--- src/rtl/inst_fetch_unit_pkg.sv ---
// Shared types for the zhxpu fetch stage.
// Bus widths, FSM encodings and the IF/ID bundle.
package inst_fetch_unit_pkg;

  localparam int XLEN = 16;

  typedef logic [XLEN-1:0] reg_value_t;

  localparam reg_value_t NOP_INST_DEF = 16'h0800;
  localparam reg_value_t RESET_PC_DEF = 16'h0000;

  typedef enum logic [1:0] {
    S_BOOT  = 2'd0,
    S_FETCH = 2'd1,
    S_HELD  = 2'd2
  } state_e;

  typedef struct packed {
    reg_value_t pc;
    reg_value_t inst;
    logic       valid;
  } if_id_t;

endpackage

--- src/rtl/inst_fetch_unit_if_id_reg.sv ---
// IF/ID pipeline register.
// Bubble wins over load; neither asserted means hold.
module if_id_reg
  import inst_fetch_unit_pkg::*;
#(
  parameter reg_value_t NOP_INST = NOP_INST_DEF
) (
  input  logic       clk_i,
  input  logic       rst_i,
  input  logic       load_i,
  input  logic       bubble_i,
  input  reg_value_t pc_i,
  input  reg_value_t inst_i,
  output if_id_t     q_o
);

  if_id_t q_q;

  always_ff @(posedge clk_i or posedge rst_i) begin
    if (rst_i) begin
      q_q <= '{pc: '0, inst: NOP_INST, valid: 1'b0};
    end else if (bubble_i) begin
      q_q <= '{pc: pc_i, inst: NOP_INST, valid: 1'b0};
    end else if (load_i) begin
      q_q <= '{pc: pc_i, inst: inst_i, valid: 1'b1};
    end
  end

  assign q_o = q_q;

endmodule

--- src/rtl/inst_fetch_unit.sv ---
// zhxpu fetch stage: PC, wait/stall/branch FSM and
// a one-entry hold buffer so stalled words are not re-read.
module inst_fetch_unit
  import inst_fetch_unit_pkg::*;
#(
  parameter reg_value_t RESET_PC = RESET_PC_DEF,
  parameter reg_value_t NOP_INST = NOP_INST_DEF
) (
  input  logic       clk,
  input  logic       rst,
  output reg_value_t inst_addr,
  input  reg_value_t inst_data,
  input  logic       inst_done,
  input  logic       id_stall,
  input  logic       branch_taken,
  input  reg_value_t branch_target,
  output reg_value_t if_id_pc,
  output reg_value_t if_id_inst,
  output logic       if_id_valid,
  output logic       fetch_busy
);

  state_e     state_q, state_d;
  reg_value_t pc_q, pc_d;
  reg_value_t hold_inst_q, hold_inst_d;
  reg_value_t hold_pc_q, hold_pc_d;

  logic       ifid_load;
  logic       ifid_bubble;
  reg_value_t ifid_pc;
  reg_value_t ifid_inst;
  if_id_t     ifid_q;

  always_ff @(posedge clk or posedge rst) begin
    if (rst) begin
      state_q     <= S_BOOT;
      pc_q        <= RESET_PC;
      hold_inst_q <= NOP_INST;
      hold_pc_q   <= '0;
    end else begin
      state_q     <= state_d;
      pc_q        <= pc_d;
      hold_inst_q <= hold_inst_d;
      hold_pc_q   <= hold_pc_d;
    end
  end

  always_comb begin
    state_d     = state_q;
    pc_d        = pc_q;
    hold_inst_d = hold_inst_q;
    hold_pc_d   = hold_pc_q;
    ifid_load   = 1'b0;
    ifid_bubble = 1'b0;
    ifid_pc     = pc_q;
    ifid_inst   = inst_data;
    unique case (state_q)
      S_BOOT: begin
        state_d = S_FETCH;
      end
      S_FETCH: begin
        if (branch_taken && !id_stall) begin
          pc_d        = branch_target;
          ifid_bubble = 1'b1;
          ifid_pc     = branch_target;
        end else if (id_stall) begin
          if (inst_done) begin
            hold_inst_d = inst_data;
            hold_pc_d   = pc_q;
            state_d     = S_HELD;
          end
        end else if (inst_done) begin
          ifid_load = 1'b1;
          pc_d      = pc_q + 16'd1;
        end else begin
          ifid_bubble = 1'b1;
        end
      end
      S_HELD: begin
        if (branch_taken && !id_stall) begin
          pc_d        = branch_target;
          ifid_bubble = 1'b1;
          ifid_pc     = branch_target;
          state_d     = S_FETCH;
        end else if (!id_stall) begin
          ifid_load = 1'b1;
          ifid_pc   = hold_pc_q;
          ifid_inst = hold_inst_q;
          pc_d      = pc_q + 16'd1;
          state_d   = S_FETCH;
        end
      end
      default: begin
        state_d = S_BOOT;
      end
    endcase
  end

  if_id_reg #(
    .NOP_INST (NOP_INST)
  ) u_if_id (
    .clk_i    (clk),
    .rst_i    (rst),
    .load_i   (ifid_load),
    .bubble_i (ifid_bubble),
    .pc_i     (ifid_pc),
    .inst_i   (ifid_inst),
    .q_o      (ifid_q)
  );

  assign inst_addr   = pc_q;
  assign if_id_pc    = ifid_q.pc;
  assign if_id_inst  = ifid_q.inst;
  assign if_id_valid = ifid_q.valid;
  assign fetch_busy  = (state_q == S_FETCH) && !inst_done;

endmodule

--- config.mk ---
export PLATFORM = ihp-sg13g2
export DESIGN_NAME = inst_fetch_unit
export DESIGN_NICKNAME = d
export VERILOG_FILES = /design/src/rtl/inst_fetch_unit_pkg.sv /design/src/rtl/inst_fetch_unit_if_id_reg.sv /design/src/rtl/inst_fetch_unit.sv
export SDC_FILE = /design/constraint.sdc
export NUM_CORES = 1
export LEC_CHECK = 0
export BUFFER_PORTS_ARGS = -buffer_cell sg13g2_buf_2
export CORE_UTILIZATION = 40
export DETAILED_ROUTE_END_ITERATION = 10
export GPL_ROUTABILITY_DRIVEN = 0
export PLACE_DENSITY = 0.64
export RECOVER_POWER = 100
export SYNTH_ARGS = -nofsm -noshare
export SYNTH_HDL_FRONTEND = slang
export SYNTH_SLANG_ARGS = --single-unit
--- constraint.sdc ---
create_clock -name clk -period 2.3 [get_ports clk]
set_input_delay 0.23 -clock clk [delete_from_list [all_inputs] [get_ports clk]]
set_output_delay 0.23 -clock clk [all_outputs]
set_load 0.05 [all_outputs]
==> results.sh, run 1 <==
export IMPL_status="finished, violations left"
export IMPL_violations="max-fanout violations"
export IMPL_finalHoldViolations=0
export IMPL_row_count=35
export IMPL_power_density_mw_per_mm2=562.0
export IMPL_die_y_um=172.0
export IMPL_cp_start_kind="register"
export IMPL_p_leak_nw=623.1
export IMPL_grt_overflow_total=0
export IMPL_layout_common_cells="buf_1, dfrbpq_1, o21ai_1"
export IMPL_peakVddDrop_mv=13.02
export IMPL_vias_per_cell=6.475
export IMPL_cts_root_buf="buf_4"
export IMPL_dieArea_mm2=0.02959
export IMPL_synthesis_nets=443
export IMPL_cts_hold_buf=0
export IMPL_drive_gt1_share_pct=10.28
export IMPL_core_area_mm2=0.01804
export IMPL_diodes=0
export IMPL_worst_endpoint_arrival_ps=1930
export IMPL_syn_area_per_cell_um2=18.49
export IMPL_rsz0062_at_grt="false"
export IMPL_clock_skew_ps=3.617
export IMPL_postSynthCellCount=406
export IMPL_worstSetupEndpointType="register"
export IMPL_hold_depth=2
export IMPL_grt_pass1_vias=3730
export IMPL_nWellTaps=0
export IMPL_areaGrowthSynthToFinish_pct=16.51
export IMPL_fanout_violations=1
export IMPL_finalCritPeriodShare_pct=75.02
export IMPL_dr_wl_metal4_um=230
export IMPL_r2r_slack_ps=570
export IMPL_fp_dieW_um=172.0
export IMPL_synth_cell_types=30
export IMPL_crit_fanout=7
export IMPL_grt_max_degree=17
export IMPL_postCtsSetupRepairBufs=0
export IMPL_initial_core_util_pct=41.63
export IMPL_hpwl_um=12170
export IMPL_cts_max_path_buffers=2
export IMPL_drt_total_wl_um=15880
export IMPL_htreeDepth=4
export IMPL_fmax_ghz=0.5795
export IMPL_syn_area_mm2=0.007508
export IMPL_ios=87
export IMPL_tns_ps=0
export IMPL_top_layer="Metal4"
export IMPL_cts_tree="built"
export IMPL_drc=0
export IMPL_drt_initial_drc_count=190
export IMPL_setup_violations=0
export IMPL_cts_resized_gates=0
export IMPL_worst_pin_slew_ps=512.5
export IMPL_clk_pin_slew_ps=40
export IMPL_wl_metal3_um=7183
export IMPL_grt_total_usage_pct=7.490
export IMPL_antenna_left=0
export IMPL_grt_pass1_wl_um=25060
export IMPL_worstSetupPathType="register to register"
export IMPL_synth_seq_area_share_pct=54.17
export IMPL_layout_nets=571
export IMPL_yosys_warnings=1
export IMPL_port_buffer_count=86
export IMPL_drv_cap=0
export IMPL_p_total_mw=4.916
export IMPL_cts_sinks=83
export IMPL_numCtsBuffers=17
export IMPL_wl_metal2_um=8461
export IMPL_min_period_ps=1726
export IMPL_final_common_cell="buf_1"
export IMPL_ff2ff_path_depth=8
export IMPL_ys_ff_latch=83
export IMPL_clk_latency_ps=340
export IMPL_dr_pass1_iters=4
export IMPL_hold_path_class="primary input to register"
export IMPL_antenna_found_initial=0
export IMPL_avgRoutedWirePerCell_um=29.13
export IMPL_via_count=3529
export IMPL_cp_required_ps=2510
export IMPL_max_slew_margin_rel_pct=79.56
export IMPL_final_max_slew_viol_count=0
[Yosys cell counts, drive strengths merged]
cell    count  area, µm²
a21o       19      241.3
or2         2      19.96
o21ai      50      453.6
nand3      12      108.9
nor2        7      50.80
a22oi      35      379.7
inv        31      168.7
nor3        2      25.40
mux2       49      890.9
or3         1      12.70
nand2      24      174.2
a21oi      24      223.2
and4        3      43.55
nand4       5      54.43
nor2b       3      34.47
and2        4      36.29
nand2b     12      108.9
a221oi      6      87.09
dfrbpq     83       4066
and3        2      25.40
nand3b      1      12.70
buf        31      288.5
[per-stage QoR]
stage	instances	hold slack, ps	util, %	cell area [µm²]	setup WS, ps
6_report	545	92.91	48.50	8747	574.5
3_3_place_gp	515	275.9	46.56	8397	789.7
2_1_floorplan	406	293.4	-	7508	424.1
3_5_place_dp	515	280.5	46.56	8397	754.1
5_1_grt	545	64.00	48.50	8747	399.5
4_1_cts	545	78.79	49.12	8860	774.8
[power breakdown]
group	switching, mW	total (mW)	internal, mW
combinational	0.806	1.18	0.379
clock	0.404	0.947	0.542
sequential	0.227	2.78	2.56
total	1.44	4.92	3.48
[layout make-up]
cell class | count | area [µm²]
clock buffer | 17 | 391.9
clock inverter | 13 | 70.76
fill | 1076 | 9288
inverter | 31 | 168.7
multi-input combinational | 261 | 2968
sequential | 83 | 4066
timing repair buffer | 140 | 1081
[path summary, 6_finish.rpt]
kind / from / end
max: state_q[1]$_DFFE_PP0P_ / inst_addr[4]$_DFFE_PP0P_
min: inst_data[7] / hold_inst_q[7]$_DFFE_PP0P_
max reg2reg: state_q[1]$_DFFE_PP0P_ / inst_addr[4]$_DFFE_PP0P_
min reg2reg: u_if_id.q_o[24]$_DFFE_PP0P_ / u_if_id.q_o[24]$_DFFE_PP0P_
max in group asynchronous: rst / hold_pc_q[5]$_DFFE_PP0P_
min in group asynchronous: rst / hold_inst_q[6]$_DFFE_PP0P_
[logic make-up after synthesis]
family	count (synthesis)	synth area share, %
AO/OA/AOI/OAI	134	18.45
buffers and inverters	62	6.091
flip-flops	83	54.17
multiplexers	49	11.87
AND/OR/NAND/NOR	78	9.427
[registers in the layout (all words and copies together) (netlist names)]
name,cells
hold_inst_q,16
state_q,2
inst_addr,16
u_if_id.q_o,33
hold_pc_q,16
[layer usage]
metal | track usage (%) | up-vias
Metal5 | 0 | -
Metal2 | 18.36 | 1683
Metal3 | 12.21 | 58
Metal4 | 0 | 0
Metal1 | - | 1788
[worst max-delay path, stage by stage, from the launching register on]
cell and delay [ps]:
dfrbpq_1 190, buf_1 120, nor2b_1 250, o21ai_1 190, a21oi_1 270, buf_1 220, buf_1 180, o21ai_1 80
a22oi_1 90
Power figures use the tool's default switching activity.
==> inputs of run 2 (changes only) <==
ABC_AREA = 1   (was default)
clock period = 1.7 ns   (was 2.3 ns; I/O delays follow)
==> run 2 against run 1 <==
The flow still finishes with violations (max-fanout violations); critical path type unchanged; area after synthesis is 2.8% lower; routed wire length decreased by 3.4%; largest power group unchanged; largest cell class unchanged; first-iteration DRC count shrank 6.8%.
==> results.sh, run 2 <==
export IMPL_place_area_mm2=0.008355
export IMPL_synth_compound_area_share_pct=20.10
export IMPL_drt_total_wl_um=15340
export IMPL_grt_max_degree=17
export IMPL_hold_depth=3
export IMPL_crit_chain="inv_1, nor2_1, buf_1, nand3_1, buf_1, buf_1, nor2_1, a21oi_1"
export IMPL_synth_comb_area_leader="compound AO/OA/AOI/OAI gates"
export IMPL_synth_seq_area_share_pct=55.73
export IMPL_dieArea_mm2=0.02892
export IMPL_ys_flop_type="dfrbpq_1"
export IMPL_finalHoldViolations=0
export IMPL_path_buf_inv=4
export IMPL_fanout_violations=1
export IMPL_layout_nets=664
export IMPL_vias_per_cell=5.828
export IMPL_initial_core_util_pct=41.04
export IMPL_critical_path_slowest_cell="nand3_1"
export IMPL_worst_endpoint_arrival_ps=1690
export IMPL_cpPeakStageDelay_ps=250
export IMPL_grt_overflow_total=0
export IMPL_fmax_ghz=0.6766
export IMPL_grt_pass1_wl_um=24130
export IMPL_final_max_slew_viol_count=0
export IMPL_diodes=0
export IMPL_hold_path_class="primary input to register"
export IMPL_port_buffer_count=86
export IMPL_rsz0062_at_grt="false"
export IMPL_clk_latency_ps=340
export IMPL_drt_initial_drc_count=177
export IMPL_cp_common_cell="buf_1"
export IMPL_crit_fanout=8
export IMPL_numCtsBuffers=17
export IMPL_syn_area_mm2=0.007298
export IMPL_drc=0
export IMPL_r2r_slack_ps=220
export IMPL_synth_top_area_share_pct=55.73
export IMPL_htreeDepth=4
export IMPL_ys_ff_latch=83
export IMPL_crit_family="buffers and inverters"
export IMPL_cts_resized_gates=0
export IMPL_yosys_area_share_simple_pct=16.16
export IMPL_synth_top_area_cell="dfrbpq_1"
export IMPL_min_period_ps=1478
export IMPL_grt_total_usage_pct=7.359
export IMPL_nWellTaps=0
export IMPL_power_density_mw_per_mm2=922.9
export IMPL_syn_area_per_cell_um2=15.33
export IMPL_synth_most_common_cell="dfrbpq_1"
export IMPL_p_total_mw=8.208
export IMPL_cts_sinks=83
export IMPL_grt_pass1_vias=3847
export IMPL_min_delay_start="inst_data[13]"
export IMPL_cp_start_kind="register"
export IMPL_ff2ff_path_depth=8
export IMPL_setup_violations=0
export IMPL_worstSetupEndpointType="register"
export IMPL_muxShareOfSynthArea_pct=0
export IMPL_peakVddDrop_mv=13.22
export IMPL_cts_max_path_buffers=2
export IMPL_dr_pass1_iters=4
export IMPL_post_route_util_pct=50.02
export IMPL_core_area_mm2=0.01778
export IMPL_die_y_um=170.1
export IMPL_synthesis_nets=513
export IMPL_antenna_left=0
export IMPL_violations="max-fanout violations"
export IMPL_ys_top_cells_by_area="dfrbpq_1, nand2_1, o21ai_1, a22oi_1, a21oi_1"
export IMPL_finalCritPeriodShare_pct=86.94
export IMPL_ios=87
export IMPL_cts_tree="built"
export IMPL_largest_reg_flops=33
export IMPL_postSynthCellCount=476
export IMPL_cts_root_buf="buf_4"
export IMPL_avgRoutedWirePerCell_um=24.05
export IMPL_tns_ps=0
export IMPL_layout_common_cells="buf_1, dfrbpq_1, inv_1"
export IMPL_stdcell_area_mm2=0.008894
export IMPL_regToRegStartpoint="state_q[0]$_DFFE_PP0P_"
export IMPL_clk_pin_slew_ps=40
export IMPL_hpwl_um=11820
export IMPL_final_common_cell="buf_1"
export IMPL_yosys_warnings=1
export IMPL_synthTopCellsByCount="dfrbpq_1, nand2_1, inv_1"
export IMPL_areaGrowthSynthToFinish_pct=21.88
export IMPL_antenna_found_initial=0
export IMPL_synth_cell_types=21
export IMPL_max_slew_margin_rel_pct=88.83
export IMPL_min_to="hold_inst_q[13]$_DFFE_PP0P_"
export IMPL_fp_dieW_um=170.1
export IMPL_p_leak_nw=599.3
export IMPL_worstSetupPathType="register to register"
export IMPL_status="finished, violations left"
export IMPL_clock_skew_ps=9.045
export IMPL_cp_required_ps=1920
export IMPL_worst_pin_slew_ps=280.0
export IMPL_timing_rr_end="hold_inst_q[3]$_DFFE_PP0P_"
export IMPL_row_count=35
export IMPL_drive_gt1_share_pct=9.718
export IMPL_synth_xor_area_share_pct=0.1990
export IMPL_drv_cap=0
export IMPL_via_count=3718
-- run 2: cell types whose count changed after synthesis, sizes merged, moves of 5 or more --
| cell | change |
|---|---|
| nand3 | +6 |
| a21o | -17 |
| a22oi | +9 |
| inv | +37 |
| nor2 | +23 |
| a21oi | +24 |
| mux2 | -49 |
| buf | -5 |
| nand2 | +51 |
| o21ai | +5 |
-- run 2: power by group --
part           switching [mW]  internal (mW)
Sequential              0.312           3.87
Clock                   0.534          0.733
Combinational            1.97          0.789
Total                    2.81           5.40
-- run 2: through the flow --
step                hold WS (ps)  instances  setup slack, ps
finish                     19.54        638            221.9
detailed placement         275.8        596            234.9
CTS                       0.8306        627            226.5
global route               3.623        638            28.76
floorplan                  251.4        476            137.5
global placement           277.4        596            290.2
-- run 2: worst max path at each step --
stage,startpoint,to,slack [ps],cells past startpoint
2_1_floorplan,inst_addr[0]$_DFFE_PP0P_,inst_addr[15]$_DFFE_PP0P_,140,10
3_3_place_gp,inst_addr[0]$_DFFE_PP0P_,inst_addr[13]$_DFFE_PP0P_,290,11
3_5_place_dp,inst_addr[0]$_DFFE_PP0P_,inst_addr[14]$_DFFE_PP0P_,230,10
4_1_cts,inst_addr[0]$_DFFE_PP0P_,inst_addr[14]$_DFFE_PP0P_,230,10
5_1_grt,state_q[0]$_DFFE_PP0P_,hold_inst_q[2]$_DFFE_PP0P_,30,8
6_report,state_q[0]$_DFFE_PP0P_,hold_inst_q[3]$_DFFE_PP0P_,220,8
-- run 2: logic make-up after synthesis --
| family | count (synthesis) |
|---|---|
| flops | 83 |
| compound gates | 151 |
| simple gates | 147 |
| buf+inv | 94 |
| xor+xnor | 1 |
-- run 2: timing repair --
item                      4_1_cts  5_1_grt
hold buffers                    1       11
hold endpoints to repair        1       11
setup buffers                   0        0
-- run 2: per-layer routing --
metal / vias up / GRT usage [%] / wire length, µm
Metal3: 58 / 12.11 / 7071
Metal1: 1975 / - / -
Metal4: 0 / 0 / 244
Metal5: - / 0 / 0
Metal2: 1685 / 17.91 / 8025
-- run 2: layout make-up --
cell class,instances,area (µm²)
clock buffer,17,391.9
sequential,83,4066
fill,1064,8887
clock inverter,13,70.76
timing repair buffer,158,1330
inverter,68,373.8
multi-input combinational,299,2662
-- run 2: worst reg2reg max path, stage delays in order, from the launching register on --
cell and delay, ps:
dfrbpq_1 190, inv_1 50, nor2_1 180, buf_1 140
nand3_1 250, buf_1 210, buf_1 170, nor2_1 100
a21oi_1 50
